## config.mk

```make
export PLATFORM = asap7
export DESIGN_NAME = keypad_scanner
export DESIGN_NICKNAME = d
export VERILOG_FILES = /design/src/rtl/keypad_pkg.sv /design/src/rtl/keypad_sync.sv /design/src/rtl/keypad_scanner.sv
export SDC_FILE = /design/constraint.sdc
export NUM_CORES = 1
export LEC_CHECK = 0
export ABC_AREA = 1
export BUFFER_PORTS_ARGS = -buffer_cell BUFx2_ASAP7_75t_R
export CAP_MARGIN = 40
export CORE_MARGIN = 1
export CORE_UTILIZATION = 50
export CORNER = WC
export CTS_CLUSTER_DIAMETER = 25
export DETAILED_ROUTE_END_ITERATION = 16
export GPL_ROUTABILITY_DRIVEN = 0
export PLACE_DENSITY = 0.71
export SLEW_MARGIN = 20
export SYNTH_ARGS = -nofsm -noshare
export SYNTH_HDL_FRONTEND = slang
export SYNTH_SLANG_ARGS = --single-unit
```

## constraint.sdc

```tcl
# times in ps, capacitances in fF
create_clock -name clk -period 590 [get_ports clk]
set_clock_uncertainty 5 [all_clocks]
set_input_delay 59 -clock clk [delete_from_list [all_inputs] [get_ports clk]]
set_output_delay 59 -clock clk [all_outputs]
set_load 0.5 [all_outputs]
```

## src/rtl/keypad_pkg.sv

```systemverilog
// Shared types and constants for the 4x4 hex keypad scanner.
// Latency: none (package only).
// Backpressure: none (package only).
package keypad_pkg;

    // Scanner FSM states
    typedef enum logic [1:0] {
        SCAN     = 2'd0,
        DEBOUNCE = 2'd1,
        HOLD     = 2'd2,
        RELEASE  = 2'd3
    } state_t;

    // Hex code per key, indexed by {row_index, col_index}
    localparam logic [3:0] KEYMAP [16] = '{
        4'h1, 4'h2, 4'h3, 4'hA,
        4'h4, 4'h5, 4'h6, 4'hB,
        4'h7, 4'h8, 4'h9, 4'hC,
        4'h0, 4'hF, 4'hE, 4'hD
    };

    // Code of the key that clears the entry register when the clear option is built in
    localparam logic [3:0] CLEAR_CODE = 4'hF;

    // Active-low column drive patterns, indexed by column number
    localparam logic [3:0] COL_PAT [4] = '{4'b1110, 4'b1101, 4'b1011, 4'b0111};

    // Row value with no key pressed (pull-ups)
    localparam logic [3:0] ROWS_IDLE = 4'b1111;

    // True when exactly one row is pulled low
    function automatic logic single_row_low(input logic [3:0] r);
        logic res;
        case (r)
            4'b1110, 4'b1101, 4'b1011, 4'b0111: res = 1'b1;
            default:                            res = 1'b0;
        endcase
        return res;
    endfunction

    // Row number of a single-low row pattern
    function automatic logic [1:0] row_index(input logic [3:0] r);
        logic [1:0] idx;
        case (r)
            4'b1110: idx = 2'd0;
            4'b1101: idx = 2'd1;
            4'b1011: idx = 2'd2;
            4'b0111: idx = 2'd3;
            default: idx = 2'd0;
        endcase
        return idx;
    endfunction

endpackage

```

## src/rtl/keypad_sync.sv

```systemverilog
// Two-flop synchroniser for the asynchronous keypad row inputs.
// Latency: 2 clocks from d to q.
// Backpressure: none; samples every clock.
module keypad_sync (
    input  logic       clk,
    input  logic       rst,
    input  logic [3:0] d,
    output logic [3:0] q
);

    logic [3:0] meta;

    // Two-stage capture; reset to idle (all rows high) so no phantom key appears
    always_ff @(posedge clk) begin
        if (rst) begin
            meta <= 4'b1111;
            q    <= 4'b1111;
        end else begin
            meta <= d;
            q    <= meta;
        end
    end

endmodule

```

## src/rtl/keypad_scanner.sv

```systemverilog
// 4x4 hex keypad scanner: column rotation, press/release debounce, key strobe, 16-bit entry register.
// Latency: strobe one clock after the DEBOUNCE_SCANS-th matching scan tick; num updates one clock after the strobe.
// Backpressure: none; strobes are fire-and-forget. Optional macro KEYPAD_CLEAR_EN makes key F clear num.
module keypad_scanner
    import keypad_pkg::*;
#(
    parameter int SCAN_DIV_BITS  = 16,
    parameter int DEBOUNCE_SCANS = 4
) (
    input  logic        clk,
    input  logic        rst,
    input  logic [3:0]  row,
    output logic [3:0]  col,
    output logic [3:0]  key_code,
    output logic        key_valid,
    output logic [15:0] num
);

    localparam logic [3:0] DEB_N = DEBOUNCE_SCANS[3:0];

    logic [SCAN_DIV_BITS-1:0] div;
    logic                     tick;
    logic [3:0]               rs;

    state_t     state, state_nx;
    logic [1:0] col_idx, col_idx_nx;
    logic [3:0] cnt, cnt_nx, cnt_inc;
    logic [3:0] pat, pat_nx;
    logic       kv_nx;
    logic [3:0] code_nx;
    logic [15:0] num_nx;

    keypad_sync u_sync (
        .clk (clk),
        .rst (rst),
        .d   (row),
        .q   (rs)
    );

    // Free-running scan divider; tick is an enable pulse when the counter is all-ones
    always_ff @(posedge clk) begin
        if (rst) begin
            div <= '0;
        end else begin
            div <= div + 1'b1;
        end
    end

    assign tick    = &div;
    assign cnt_inc = cnt + 4'd1;
    assign col     = COL_PAT[col_idx];

    // FSM state and datapath registers
    always_ff @(posedge clk) begin
        if (rst) begin
            state     <= SCAN;
            col_idx   <= 2'd0;
            cnt       <= 4'd0;
            pat       <= ROWS_IDLE;
            key_valid <= 1'b0;
            key_code  <= 4'h0;
        end else begin
            state     <= state_nx;
            col_idx   <= col_idx_nx;
            cnt       <= cnt_nx;
            pat       <= pat_nx;
            key_valid <= kv_nx;
            key_code  <= code_nx;
        end
    end

    // Next-state logic: all decisions are taken on scan ticks only
    always_comb begin
        state_nx   = state;
        col_idx_nx = col_idx;
        cnt_nx     = cnt;
        pat_nx     = pat;
        kv_nx      = 1'b0;
        code_nx    = key_code;
        if (tick) begin
            case (state)
                SCAN: begin
                    // Ghost patterns (several rows low) are treated as no key
                    if (single_row_low(rs)) begin
                        pat_nx   = rs;
                        cnt_nx   = 4'd1;
                        state_nx = DEBOUNCE;
                    end else begin
                        col_idx_nx = col_idx + 2'd1;
                    end
                end
                DEBOUNCE: begin
                    if (rs == pat) begin
                        cnt_nx = cnt_inc;
                        if (cnt_inc >= DEB_N) begin
                            kv_nx    = 1'b1;
                            code_nx  = KEYMAP[{row_index(pat), col_idx}];
                            state_nx = HOLD;
                        end
                    end else begin
                        state_nx   = SCAN;
                        col_idx_nx = col_idx + 2'd1;
                    end
                end
                HOLD: begin
                    // Column stays put; other keys are ignored until full release
                    if (rs == ROWS_IDLE) begin
                        cnt_nx   = 4'd1;
                        state_nx = RELEASE;
                    end
                end
                RELEASE: begin
                    if (rs == ROWS_IDLE) begin
                        cnt_nx = cnt_inc;
                        if (cnt_inc >= DEB_N) begin
                            state_nx   = SCAN;
                            col_idx_nx = col_idx + 2'd1;
                        end
                    end else begin
                        state_nx = HOLD;
                    end
                end
                default: begin
                    state_nx = SCAN;
                end
            endcase
        end
    end

    // Entry register update on each accepted key
    always_comb begin
        num_nx = num;
        if (key_valid) begin
`ifdef KEYPAD_CLEAR_EN
            if (key_code == CLEAR_CODE) begin
                num_nx = 16'h0000;
            end else begin
                num_nx = {num[11:0], key_code};
            end
`else
            num_nx = {num[11:0], key_code};
`endif
        end
    end

    // Entry register
    always_ff @(posedge clk) begin
        if (rst) begin
            num <= 16'h0000;
        end else begin
            num <= num_nx;
        end
    end

endmodule

```

## asap7_excerpts/config.mk

```make
# Excerpt of asap7/config.mk
# A value set with ?= is a default, which the design's own settings replace.
export DONT_USE_CELLS          = *x1p*_ASAP7* *xp*_ASAP7*
export DONT_USE_CELLS          += SDF* ICG*
export IO_PLACER_H             ?= M4
export IO_PLACER_V             ?= M5
export PLACE_DENSITY ?= 0.60
export MIN_ROUTING_LAYER       ?= M2
export MIN_CLK_ROUTING_LAYER   ?= M4
export MAX_ROUTING_LAYER       ?= M7
```

## asap7_excerpts/tech.lef

```lef
# Excerpt of asap7/lef/asap7_tech_1x_201209.lef
LAYER M2
  TYPE ROUTING ;
  DIRECTION HORIZONTAL ;
  WIDTH 0.018 ;
  PITCH 0.045 0.036 ;
END M2
LAYER M3
  TYPE ROUTING ;
  DIRECTION VERTICAL ;
  PITCH 0.036 ;
  WIDTH 0.018 ;
END M3
LAYER M4
  TYPE ROUTING ;
  DIRECTION HORIZONTAL ;
  PITCH 0.048 ;
  WIDTH 0.024 ;
END M4
LAYER M5
  TYPE ROUTING ;
  DIRECTION VERTICAL ;
  PITCH 0.048 ;
  WIDTH 0.024 ;
END M5
LAYER M6
  TYPE ROUTING ;
  DIRECTION HORIZONTAL ;
  PITCH 0.064 ;
  WIDTH 0.032 ;
END M6
LAYER M7
  TYPE ROUTING ;
  DIRECTION VERTICAL ;
  PITCH 0.064 ;
  WIDTH 0.032 ;
  TYPE ROUTING ;
  DIRECTION VERTICAL ;
END M7
# Excerpt of asap7/lef/asap7sc7p5t_28_R_1x_220121a.lef
SITE asap7sc7p5t
  CLASS CORE ;
  SIZE 0.054 BY 0.270 ;
END asap7sc7p5t
```

## asap7_excerpts/setRC.tcl

```tcl
# Excerpt of asap7/setRC.tcl
# Resistance in kohm and capacitance in fF, per um of wire. Final timing uses extracted values instead.
set_layer_rc -layer M2 -resistance 4.62311E-02 -capacitance 1.84542E-01
set_layer_rc -layer M3 -resistance 3.63251E-02 -capacitance 1.53955E-01
set_layer_rc -layer M4 -resistance 2.03083E-02 -capacitance 1.89434E-01
set_layer_rc -layer M5 -resistance 1.93005E-02 -capacitance 1.71593E-01
set_layer_rc -layer M6 -resistance 1.18619E-02 -capacitance 1.76146E-01
set_layer_rc -layer M7 -resistance 1.25311E-02 -capacitance 1.47030E-01
set_wire_rc -signal -resistance 3.23151E-02 -capacitance 1.73323E-01
set_wire_rc -clock -resistance 5.13971E-02 -capacitance 1.44549E-01
```

## asap7_excerpts/cells.lib

```liberty
/* Excerpt of the cell library that the flow read, with its values unchanged. Cells: for some kinds
   of gate, the type with the most total area after synthesis of the first run. It also covers part
   of the worst setup path after synthesis of the first run. Some of that path's arcs have their
   delay table, with only the index points near the path's slews and loads. Where several tables fit
   an arc's edges, the slowest sets its delay; tables that set no delay on this path are left out.
   Units and nominal conditions, the same in each file, are given once. Everything else is left out.
   */
/* asap7/lib/NLDM/asap7sc7p5t_AO_RVT_SS_nldm_211120.lib.gz */
library (asap7sc7p5t_AO_RVT_SS_nldm_211120) {
  delay_model : table_lookup;
  capacitive_load_unit (1,ff);
  leakage_power_unit : "1pW";
  time_unit : "1ps";
  voltage_unit : "1V";
  nom_temperature : 100;
  nom_voltage : 0.63;
  operating_conditions (PVT_0P63V_100C) {
    process : 1;
    temperature : 100;
    voltage : 0.63;
  }
  lu_table_template (delay_template_7x7_x1) {
    variable_1 : input_net_transition;
    variable_2 : total_output_net_capacitance;
  }
  cell (AOI21x1_ASAP7_75t_R) {
    area : 0.11664;
    leakage_power () {
      value : 1808.77;
    }
    pin (Y) {
      direction : output;
      function : "(!A1 * !B) + (!A2 * !B)";
      timing () {
        related_pin : "A1";
        timing_sense : negative_unate;
        timing_type : combinational;
        cell_rise (delay_template_7x7_x1) {
          index_1 ("10, 20, 40, 80");
          index_2 ("0.36, 0.72, 1.44");
          values ( \
            "13.2334, 15.7095, 20.5111", \
            "15.4834, 18.0804, 22.9073", \
            "18.338, 21.5428, 27.2015", \
            "22.2582, 26.2221, 33.3225" \
          );
        }
      }
    }
    pin (A1) {
      direction : input;
      capacitance : 1.02945;
    }
    pin (A2) {
      direction : input;
      capacitance : 0.885352;
    }
    pin (B) {
      direction : input;
      capacitance : 1.06635;
    }
  }
}
/* asap7/lib/NLDM/asap7sc7p5t_INVBUF_RVT_SS_nldm_220122.lib.gz */
library (asap7sc7p5t_INVBUF_RVT_SS_nldm_211120) {
  lu_table_template (delay_template_7x7_x1) {
    variable_1 : input_net_transition;
    variable_2 : total_output_net_capacitance;
  }
  cell (INVx1_ASAP7_75t_R) {
    area : 0.04374;
    leakage_power () {
      value : 707.158;
    }
    pin (Y) {
      direction : output;
      function : "!A";
      timing () {
        related_pin : "A";
        timing_sense : negative_unate;
        timing_type : combinational;
        cell_rise (delay_template_7x7_x1) {
          index_1 ("20, 40, 80");
          index_2 ("0.72, 1.44");
          values ( \
            "15.21, 20.0288", \
            "20.1677, 26.8262", \
            "26.7299, 36.0015" \
          );
        }
      }
    }
    pin (A) {
      direction : input;
      capacitance : 0.578766;
    }
  }
}
/* asap7/lib/NLDM/asap7sc7p5t_OA_RVT_SS_nldm_211120.lib.gz */
library (asap7sc7p5t_OA_RVT_SS_nldm_211120) {
  cell (OA21x2_ASAP7_75t_R) {
    area : 0.10206;
    leakage_power () {
      value : 2495.68;
    }
    pin (Y) {
      direction : output;
      function : "(A1 * B) + (A2 * B)";
    }
    pin (A1) {
      direction : input;
      capacitance : 0.513005;
    }
    pin (A2) {
      direction : input;
      capacitance : 0.542924;
    }
    pin (B) {
      direction : input;
      capacitance : 0.531608;
    }
  }
}
/* asap7/lib/NLDM/asap7sc7p5t_SEQ_RVT_SS_nldm_220123.lib */
library (asap7sc7p5t_SEQ_RVT_SS_nldm_220123) {
  cell (DFFHQNx1_ASAP7_75t_R) {
    area : 0.2916;
    leakage_power () {
      value : 3148.24;
    }
    pin (QN) {
      direction : output;
      function : "IQN";
    }
    pin (CLK) {
      direction : input;
      capacitance : 0.446638;
    }
    pin (D) {
      direction : input;
      capacitance : 0.524726;
    }
    ff (IQN,IQNN) {
      clocked_on : "CLK";
      next_state : "!D";
    }
  }
}
/* asap7/lib/NLDM/asap7sc7p5t_SIMPLE_RVT_SS_nldm_211120.lib.gz */
library (asap7sc7p5t_SIMPLE_RVT_SS_nldm_211120) {
  lu_table_template (delay_template_7x7_x1) {
    variable_1 : input_net_transition;
    variable_2 : total_output_net_capacitance;
  }
  cell (NAND2x1_ASAP7_75t_R) {
    area : 0.08748;
    leakage_power () {
      value : 1019.9;
    }
    pin (Y) {
      direction : output;
      function : "(!A) + (!B)";
    }
    pin (A) {
      direction : input;
      capacitance : 0.924899;
    }
    pin (B) {
      direction : input;
      capacitance : 0.924444;
    }
  }
  cell (NOR2x1_ASAP7_75t_R) {
    area : 0.08748;
    pin (Y) {
      direction : output;
      function : "(!A * !B)";
      timing () {
        related_pin : "A";
        timing_sense : negative_unate;
        timing_type : combinational;
        cell_fall (delay_template_7x7_x1) {
          index_1 ("20, 40, 80");
          index_2 ("0.72, 1.44, 2.88, 5.76");
          values ( \
            "17.4058, 21.118, 28.2535, 42.3532", \
            "23.6587, 28.3449, 35.9602, 49.8647", \
            "32.5823, 38.8807, 49.1963, 65.5221" \
          );
        }
      }
    }
    pin (A) {
      direction : input;
      capacitance : 0.940205;
    }
    pin (B) {
      direction : input;
      capacitance : 0.955654;
    }
  }
  cell (XNOR2x2_ASAP7_75t_R) {
    area : 0.16038;
    pin (Y) {
      direction : output;
      function : "(A * B) + (!A * !B)";
      timing () {
        related_pin : "A";
        timing_sense : negative_unate;
        timing_type : combinational;
        when : "!B";
        cell_fall (delay_template_7x7_x1) {
          index_1 ("40, 80, 160");
          index_2 ("1.44, 2.88");
          values ( \
            "62.1239, 67.681", \
            "70.9354, 76.5282", \
            "83.8612, 89.4026" \
          );
        }
      }
    }
    pin (A) {
      direction : input;
      capacitance : 0.902191;
    }
    pin (B) {
      direction : input;
      capacitance : 0.858791;
    }
  }
}
```

# Yosys cells after proc, flatten, opt, wreduce, memory -nomap -nowiden

Memory sizes are Yosys's and may differ from the RTL's. A register that Yosys moved wholly into a read port is not among the register bits.
Index checks and enable logic that the tools add are counted.

Bits in registers: 53
Bits in read-only memories: 64
Input bits: 6
Output and inout port bits: 25
Word-level logic and storage cells: 80
Memories: 1

Memory list:

| name            | words | width | rd ports | clocked after memory_dff | write ports | line                 | text |
|---|---|---|---|---|---|---|---|
| (no name shown) | 16    | 4     | 1        | 1                        | 0           | keypad_scanner.sv:97 | `code_nx = KEYMAP[{row_index(pat), col_idx}];` |

Add/subtract/negate cells: 3
Magnitude comparators: 2
Equality and inequality tests: 21
Multiplexer cells: 29
Bitwise gates (word level): 5
Reduce and logical (&&, ||, !) cells: 10

Operators by type and width:

| operator                                                                             | number |
|---|---|
| 20-bit AND reduction                                                                 | 2 |
| 2-bit 2-to-1 mux                                                                     | 14 |
| 4-bit equality test (second input constant)                                          | 6 |
| 4-bit 2-to-1 mux                                                                     | 6 |
| 21-bit AND reduction                                                                 | 1 |
| 19-bit AND reduction                                                                 | 1 |
| 18-bit AND reduction                                                                 | 1 |
| 16-bit by 1-bit adder with 16-bit output (second input constant)                     | 1 |
| 4-bit case mux with 4 select lines                                                   | 1 |
| 16-bit AND reduction                                                                 | 1 |
| 2-bit inequality test (second input constant)                                        | 7 |
| 2-bit case mux with 3 select lines                                                   | 2 |
| 4-bit binary-select mux with 2-bit select                                            | 1 |
| 4-bit by 3-bit equality test with 1-bit output (second input constant)               | 2 |
| 2-bit case mux with 4 select lines                                                   | 1 |
| 4-bit OR reduction                                                                   | 2 |
| 3-bit inequality test (second input constant)                                        | 2 |
| 4-bit NOT with 5-bit output                                                          | 1 |
| 4-bit by 1-bit adder with 4-bit output (second input constant)                       | 1 |
| 2-bit equality test (second input constant)                                          | 2 |
| 4-bit equality test                                                                  | 1 |
| 4-bit by 3-bit greater-or-equal comparator with 1-bit output (second input constant) | 1 |
| 1-bit 2-to-1 mux                                                                     | 4 |
| 3-bit greater-or-equal comparator (second input constant)                            | 1 |
| other kinds (6)                                                                      | 8 |

# Depth between registers and ports, before layout

Gate-level depths: netlist of the first run.

Depth after elaboration: 7
Depth in mapped cells: 9
Gate-level depth less buffers: 9

# Hierarchy

From an unflattened synthesis of the first run, not the netlist that was laid out.

Cells, all modules: 355
Area, all modules: 45.198 sq um

By module, submodules not included:

| module         | times used | cells each | area an instance (sq um) | sequential area each (sq um) |
|---|---|---|---|---|
| keypad_scanner | 1          | 330        | 41.232                   | 14.288 |
| keypad_sync    | 1          | 25         | 3.966                    | 2.333 |

# Least setup slack after synthesis of the first run

Ideal clock, no wire load.

Kind: register to register
Start: register pat[3]
End: register cnt[2]
Library setup time: 29.9 ps
Arrival: 347.6 ps
Data required time: 555.1 ps
Slack: 207.6 ps
Stages on the path, launching flop included: 9
Buffers on the path: 0
Period minus slack after synthesis: 382.4 ps
Path through: DFFHQNx1 -> XNOR2x2 -> NAND2x2 -> NOR2x1 -> INVx1 -> AOI21x1 -> INVx2 -> OAI21x1 -> AOI21x1

Word-level cells in the longest chain between the ends: 3

Ends and longest elaborated chain:

| item                            | line                 | text |
|---|---|---|
| from (decl)                     | keypad_scanner.sv:28 | `logic [3:0] pat, pat_nx;` |
| from (signal assigned)          | keypad_scanner.sv:66 | `pat <= pat_nx;` |
| 4-bit equality test             | keypad_scanner.sv:93 | `if (rs == pat) begin` |
| 2-bit inequality test (no line) | n/a                  |  |
| 20-bit AND reduction (no line)  | n/a                  |  |
| to (signal assigned)            | keypad_scanner.sv:65 | `cnt <= cnt_nx;` |
| to (decl)                       | keypad_scanner.sv:27 | `logic [3:0] cnt, cnt_nx, cnt_inc;` |

No other way between the ends.
A chain may end at the register's enable or synchronous reset.

# Final worst setup path of the first run

Start: register pat[0]
End: register cnt[1]

Same word-level chain as after synthesis.

# Cells and area after synthesis of the first run, for the excerpt's cell types

Instances and area:

| cell type        | number | total area (sq um) |
|---|---|---|
| DFFHQNx1         | 57     | 16.621 |
| OA21x2           | 39     | 3.980 |
| NAND2x1          | 39     | 3.412 |
| INVx1            | 59     | 2.581 |
| AOI21x1          | 22     | 2.566 |
| NOR2x1           | 26     | 2.274 |
| XNOR2x2          | 6      | 0.962 |
| other types (20) | 105    | 11.897 |
| total            | 353    | 44.294 |

# Slew, load and delay along the worst setup path after synthesis of the first run

Ideal clock, no wire load.

Kind: register to register
Launch clock arrival: 0.0 ps

Arcs:

| cell type | arc       | edges        | slew at the input (ps) | fanout | load capacitance (fF) | cell delay (ps) |
|---|---|---|---|---|---|---|
| DFFHQNx1  | CLK -> QN | rise -> rise | 0.0                    | 4      | 3.73                  | 93.5 |
| XNOR2x2   | A -> Y    | rise -> fall | 70.2                   | 1      | 1.73                  | 69.9 |
| NAND2x2   | A -> Y    | fall -> rise | 21.2                   | 2      | 3.42                  | 27.1 |
| NOR2x1    | A -> Y    | rise -> fall | 35.7                   | 2      | 1.50                  | 27.1 |
| INVx1     | A -> Y    | fall -> rise | 27.5                   | 1      | 0.89                  | 18.3 |
| AOI21x1   | A2 -> Y   | rise -> fall | 21.3                   | 5      | 5.62                  | 36.8 |
| INVx2     | A -> Y    | fall -> rise | 63.5                   | 4      | 4.11                  | 36.6 |
| OAI21x1   | A1 -> Y   | rise -> fall | 44.7                   | 1      | 1.03                  | 20.4 |
| AOI21x1   | A1 -> Y   | fall -> rise | 27.5                   | 1      | 0.52                  | 17.8 |

Arrival: 347.6 ps
Data required time: 555.1 ps
Slack: 207.6 ps

==> qor.yml, run 1 <==
outcome: "complete, no violations"
clk_latency_ps: 94
clock_sinks: 57
numPortBuffers: 30
relSlewSlack: 0.4282
post-synth-top-area-cell: "DFFHQNx1"
synthSimpleGateAreaFrac: 0.2851
dp_slack_ps: 184.9
syn-cell-area_sq_um: 44.29
firstDrtPassIters: 3
post-route-min-period_ps: 418.3
post_cts_resized: 0
grt_pass1_wl_mm: 1.121
fmax_mhz: 2391
rsz0062_at_grt: "false"
ant_nets: 0
drc: 0
endpoint_kind: "flop"
pin_count: 31
cp_slowest_cell: "DFFHQNx1"
grt_overflow: 0
final_area_sq_um: 50.68
worst_slack_ps: 171.7
fp.coreArea_sq_um: 85.76
setup_viol: 0
syn_area_per_cell_sq_um: 0.1255
power_density_nw_per_um2: 3945
die_x_um: 11.41
row_count: 34
synth-compound-area-share: 0.2215
grt_pass1_vias: 2587
synth_comb_area_leader: "simple AND/OR/NAND/NOR gates"
synth_fa_ha_area_frac: 0
critPathArrivalTime_ps: 479
synthFlopType: "DFFHQNx1"
grt_max_degree: 27
dr_total_vias: 2724
fin_util: 0.5910
slew_viol_final: 0
min-delay-start: "row[1]"
cpLargestDelayFamily: "flip-flops"
fin_tns_setup_ps: 0
finalPower_mw: 0.1999
synthTopCellsByArea: "DFFHQNx1, OA21x2, NAND2x1, INVx1, AOI21x1"
root_buffer: "BUFx2"
drv_cap: 0
syn_inst: 353
yosysMostFrequentCell: "INVx1"
grt.total_usage: 0.06408
ys_types: 27
post-cts-setup-buffers: 0
cts_tree: "done"
peakVddDrop_uv: 1627
clk_pin_slew_worst_paths_ps: 52
hold_path_class: "input port to flop"
synth_nets: 359
area_growth_pct: 14.42
crit_required_ps: 651
crit_type: "flop to flop"
crit_path_max_fanout: 5
yosysWarnings: 1
reg2reg_from: "pat[0]"
wl_per_cell_um: 1.393
post-route-period-util: 0.7090
ys_async_sr_fraction: 0
hold_violations: 0
nFillCells: 467
crit_buf_inv: 2
critPathLaunch: "pat[0]"
ys_ff_latch: 57
cts_hold_buf: 4
synth.top_cell.area_share: 0.3752
drtIter0Drc: 67
cts_buffers: 9
tightest_slew_ps: 183.0
fp.dieH_um: 11.41
insertedDiodeCount: 0
critPathLaunchType: "flop"
yosys.area_share.xor_xnor: 0.03621
cts_max_path_buffers: 2
viasPerCell: 5.883
drive_gt1_frac: 0.3392
place_hpwl_um: 494.4
nets: 396
crit_top_cell: "AOI21x1"
worstPathCellList: "XNOR2x2 > NAND2x2 > NOR2x1 > INVx1 > AOI21x1 > INVx2 > OAI21x1 > AOI21x1"
synth_commonest_cells: "INVx1, DFFHQNx1, NAND2x1, OA21x2, NOR2x1"
cp_slowest_stage_delay_ps: 116
htree_levels: 3
initial_utilization: 0.5165
p_leak_nw: 651.2
yosysSeqAreaShare: 0.3752
dpl_cell_area_sq_um: 47.91
die_area_sq_um: 130.2
routed_wl_um: 645
where the power goes:
part | internal [mW] | leakage [nW] | switching [mW]
sequential | 0.0901 | 153 | 0.00101
combinational | 0.00489 | 450 | 0.00581
clock | 0.0613 | 47.5 | 0.0362
per-stage QoR:
step | hold WS (ps) | std cells
6_report | 16.10 | 463
3_3_place_gp | 62.35 | 443
5_1_grt | 7.947 | 463
3_5_place_dp | 63.32 | 443
4_1_cts | 13.80 | 463
2_1_floorplan | 62.36 | 353
worst register-to-register path: stages (launching register included):
cell      delay [ps]
DFFHQNx1         116
XNOR2x2           73
NAND2x2           28
NOR2x1            26
INVx1             20
AOI21x1           40
INVx2             42
OAI21x1           22
AOI21x1           18
state kept, by name, summed over array words and instances (netlist names):
signal / flops
u_sync.q: 4
div: 16
key_code: 4
pat: 4
state: 2
u_sync.meta: 4
num: 16
key_valid: 1
cnt: 4
col_idx: 2
cell type report:
cell class | instances | area [sq um] | share of cell area
Multi-Input combinational cell | 223 | 24.04 | 0.4744
Tap cell | 68 | 1.983 | 0.03913
Sequential cell | 57 | 16.62 | 0.3280
Timing Repair Buffer | 36 | 2.697 | 0.05322
Clock buffer | 14 | 2.289 | 0.04517
Inverter | 63 | 2.858 | 0.05639
Clock inverter | 2 | 0.1895 | 0.003740
cells in the final DEF, fill, tap and decap left out, types with 8 or more instances in the layout:
cell type	count
OA21x2	39
NAND2x1	39
NAND3x1	10
AOI21x1	22
AND3x1	17
OAI21x1	22
DFFHQNx1	57
NOR2x1	26
INVx1	58
BUFx2	44
AO21x1	8
logic make-up (layout without fill, tap and decap cells):
logic type | after synthesis | in the layout
xor+xnor | 10 | 10
flops | 57 | 57
compound gates | 91 | 91
simple gates | 122 | 122
buf+inv | 73 | 115
worst paths after layout:
path | end | slack, ps | depth (start not counted)
max | cnt[1] | 172 | 8
min reg2reg | u_sync.q[1] | 58 | 1
max reg2reg | cnt[1] | 172 | 8
min | u_sync.meta[1] | 16 | 3
per-layer routing:
metal / routed length, um / track usage / vias to the layer above
M3: 311 / 0.1236 / 80
M4: 42 / 0.01984 / 16
M5: 14 / 0.02052 / 0
M6: 0 / 0 / 0
M2: 276 / 0.1490 / 1443
M1: - / - / 1185
M7: 0 / 0 / -
(Power assumes the default switching activity.)
==> run 2: changes to the inputs <==
--- a/config.mk
+++ b/config.mk
@@ -14,7 +14,7 @@
 export CTS_CLUSTER_DIAMETER = 25
 export DETAILED_ROUTE_END_ITERATION = 16
 export GPL_ROUTABILITY_DRIVEN = 0
-export PLACE_DENSITY = 0.71
+export PLACE_DENSITY = 0.73
 export SLEW_MARGIN = 20
 export SYNTH_ARGS = -nofsm -noshare
 export SYNTH_HDL_FRONTEND = slang
==> constraint.sdc (replaced) <==
# times in ps, capacitances in fF
create_clock -name clk -period 361 [get_ports clk]
set_clock_uncertainty 5 [all_clocks]
set_input_delay 36.1 -clock clk [delete_from_list [all_inputs] [get_ports clk]]
set_output_delay 36.1 -clock clk [all_outputs]
set_load 0.5 [all_outputs]
==> run 2 against run 1 <==
Net effect:
- the run now ends with setup timing unresolved
- non-clock buffer count up 51
- combinational power rose by 95%
- cell area rose by 8.4%
- register-to-register slack worse by 190 ps
- sequential share of layout area fell by 2.5 points
- largest power group is now registers
==> qor.yml, run 2 (synthesized netlist as in run 1, its figures left out) <==
critPathLaunchType: "flop"
firstDrtPassIters: 3  # unchanged
ant_nets: 0  # unchanged
clk_latency_ps: 94  # about the same
viasPerCell: 5.718  # -2.8%
insertedDiodeCount: 0  # unchanged
grt_overflow: 0  # unchanged
pin_count: 31  # unchanged
htree_levels: 3  # unchanged
fp.coreArea_sq_um: 85.76  # unchanged
r2r_cells: 9  # +1
initial_utilization: 0.5165  # unchanged
dpl_cell_area_sq_um: 50.87  # +6.2%
critPathLaunch: "u_sync.q[1]"
whs_ps: 18.98  # +2.879 ps
final_common_cell: "BUFx2"
die_x_um: 11.41  # unchanged
reg.largest.list: "div x16, num x16"
drtIter0Drc: 22  # -67%
reg2reg_from: "u_sync.q[1]"
crit_buf_inv: 3  # +1
post-route-min-period_ps: 376.4  # -41.92 ps
numPortBuffers: 30  # unchanged
wl_per_cell_um: 1.381  # -0.84%
grt.total_usage: 0.07078  # +0.006701
p_leak_nw: 761.2  # +17%
outcome: "finished with violations"
place_hpwl_um: 534.8  # +8.2%
finalPower_mw: 0.3137  # +57%
cts_tree: "done"
path_depth: 9  # +1
dr_total_vias: 2939  # +7.9%
drc: 0  # unchanged
critPathArrivalTime_ps: 439  # -40 ps
fin_util: 0.6404  # +0.04947
violations: "setup timing"
crit_required_ps: 423  # -227 ps
tightest_slew_ps: 172.6  # -10.35 ps
grt_max_degree: 20  # -26%
endpoint: "cnt[1]"
worst_slack_ps: -15.37  # -187.1 ps
drv_cap: 0  # unchanged
cp_slowest_cell: "DFFHQNx1"
fp.dieH_um: 11.41  # unchanged
hold_path_class: "input port to flop"
relSlewSlack: 0.4605  # +0.03235
nets: 447  # +13%
endpoint_kind: "flop"
routed_wl_um: 710  # +10%
crit_type: "flop to flop"
row_count: 34  # unchanged
power_density_nw_per_um2: 5711  # +45%
grt_pass1_wl_mm: 1.230  # +9.7%
cts_max_path_buffers: 2  # unchanged
grt_pass1_vias: 2811  # +8.7%
r2r-end: "cnt[1]"
area_growth_pct: 24.00
clock_sinks: 57  # unchanged
stdcell_count: 514  # +11%
crit_path_max_fanout: 6  # +1
regToRegSetupSlack_ps: -15  # -187 ps
post-route-period-util: 1.043  # +0.3336
dp.cells: 480  # +8.4%
rsz0062_at_grt: "true"
cts_buffers: 9  # unchanged
root_buffer: "BUFx2"
clk_pin_slew_worst_paths_ps: 46  # -6 ps
cp_slowest_stage_delay_ps: 102  # -14 ps
drive_gt1_frac: 0.4372  # +0.09798
final_cell_mix: "BUFx2, DFFHQNx1, INVx1"
cpLargestDelayFamily: "flip-flops"
fmax_mhz: 2657  # +11%
worstPathCellList: "BUFx6f > NOR2x2 > INVx2 > OA21x2 > INVx2 > OAI21x1 > NOR2x2 > NAND3x1 > AOI21x1"
setup_viol: 18  # +18
peakVddDrop_uv: 2310  # +42%
slew_viol_final: 0  # unchanged
hold_violations: 0  # unchanged
die_area_sq_um: 130.2  # unchanged
final_area_sq_um: 54.92  # +8.4%
run 2: cell type report:
type | count | area, sq um
Clock buffer | 15 | 2.129
Timing Repair Buffer | 87 | 6.838
Multi-Input combinational cell | 223 | 24.33
Clock inverter | 1 | 0.07290
Sequential cell | 57 | 16.62
Tap cell | 68 | 1.983
Inverter | 63 | 2.945
Fill cell | 450 | 30.84
run 2: routing by layer:
layer / global-route usage / vias up / wire, um
M2: 0.1555 / 1559 / 297
M7: 0 / - / 0
M4: 0.02495 / 15 / 40
M3: 0.1420 / 79 / 357
M1: - / 1286 / -
M6: 0 / 0 / 0
M5: 0.02208 / 0 / 15
run 2: worst min path at each step:
| stage | from | to | cells past startpoint |
|---|---|---|---|
| global route | row[0] | u_sync.meta[0] | 4 |
| detailed placement | u_sync.meta[3] | u_sync.q[3] | 1 |
| CTS | row[0] | u_sync.meta[0] | 4 |
| finish | row[2] | u_sync.meta[2] | 4 |
| global placement | u_sync.meta[3] | u_sync.q[3] | 1 |
| floorplan | row[0] | u_sync.meta[0] | 1 |
run 2: stage by stage:
step                      TNS [ps]  worst slack, ps
after CTS                   -230.4           -15.65
after detailed placement    -169.4           -14.47
after global placement      -89.67           -8.505
final                       -198.3           -15.37
after floorplan             -131.8           -20.14
after global routing        -499.1           -30.92
run 2: where the power goes:
part | switching, mW | total, mW | leakage (nW) | internal [mW]
registers | 0.00134 | 0.149 | 153 | 0.147
logic | 0.0109 | 0.0218 | 567 | 0.0104
clock network | 0.0552 | 0.143 | 40.7 | 0.0878
run 2: worst min-delay path, cell delays in order:
cell	delay [ps]
BUFx2	23
BUFx2	26
BUFx2	26
OR2x2	32
run 2: timing repair:
action,CTS,global route
setup buffers,5,5
pin swaps,22,17
gates resized for setup,8,5
hold endpoints to repair,4,0
endpoints found under the setup margin,23,27
hold buffers,8,0
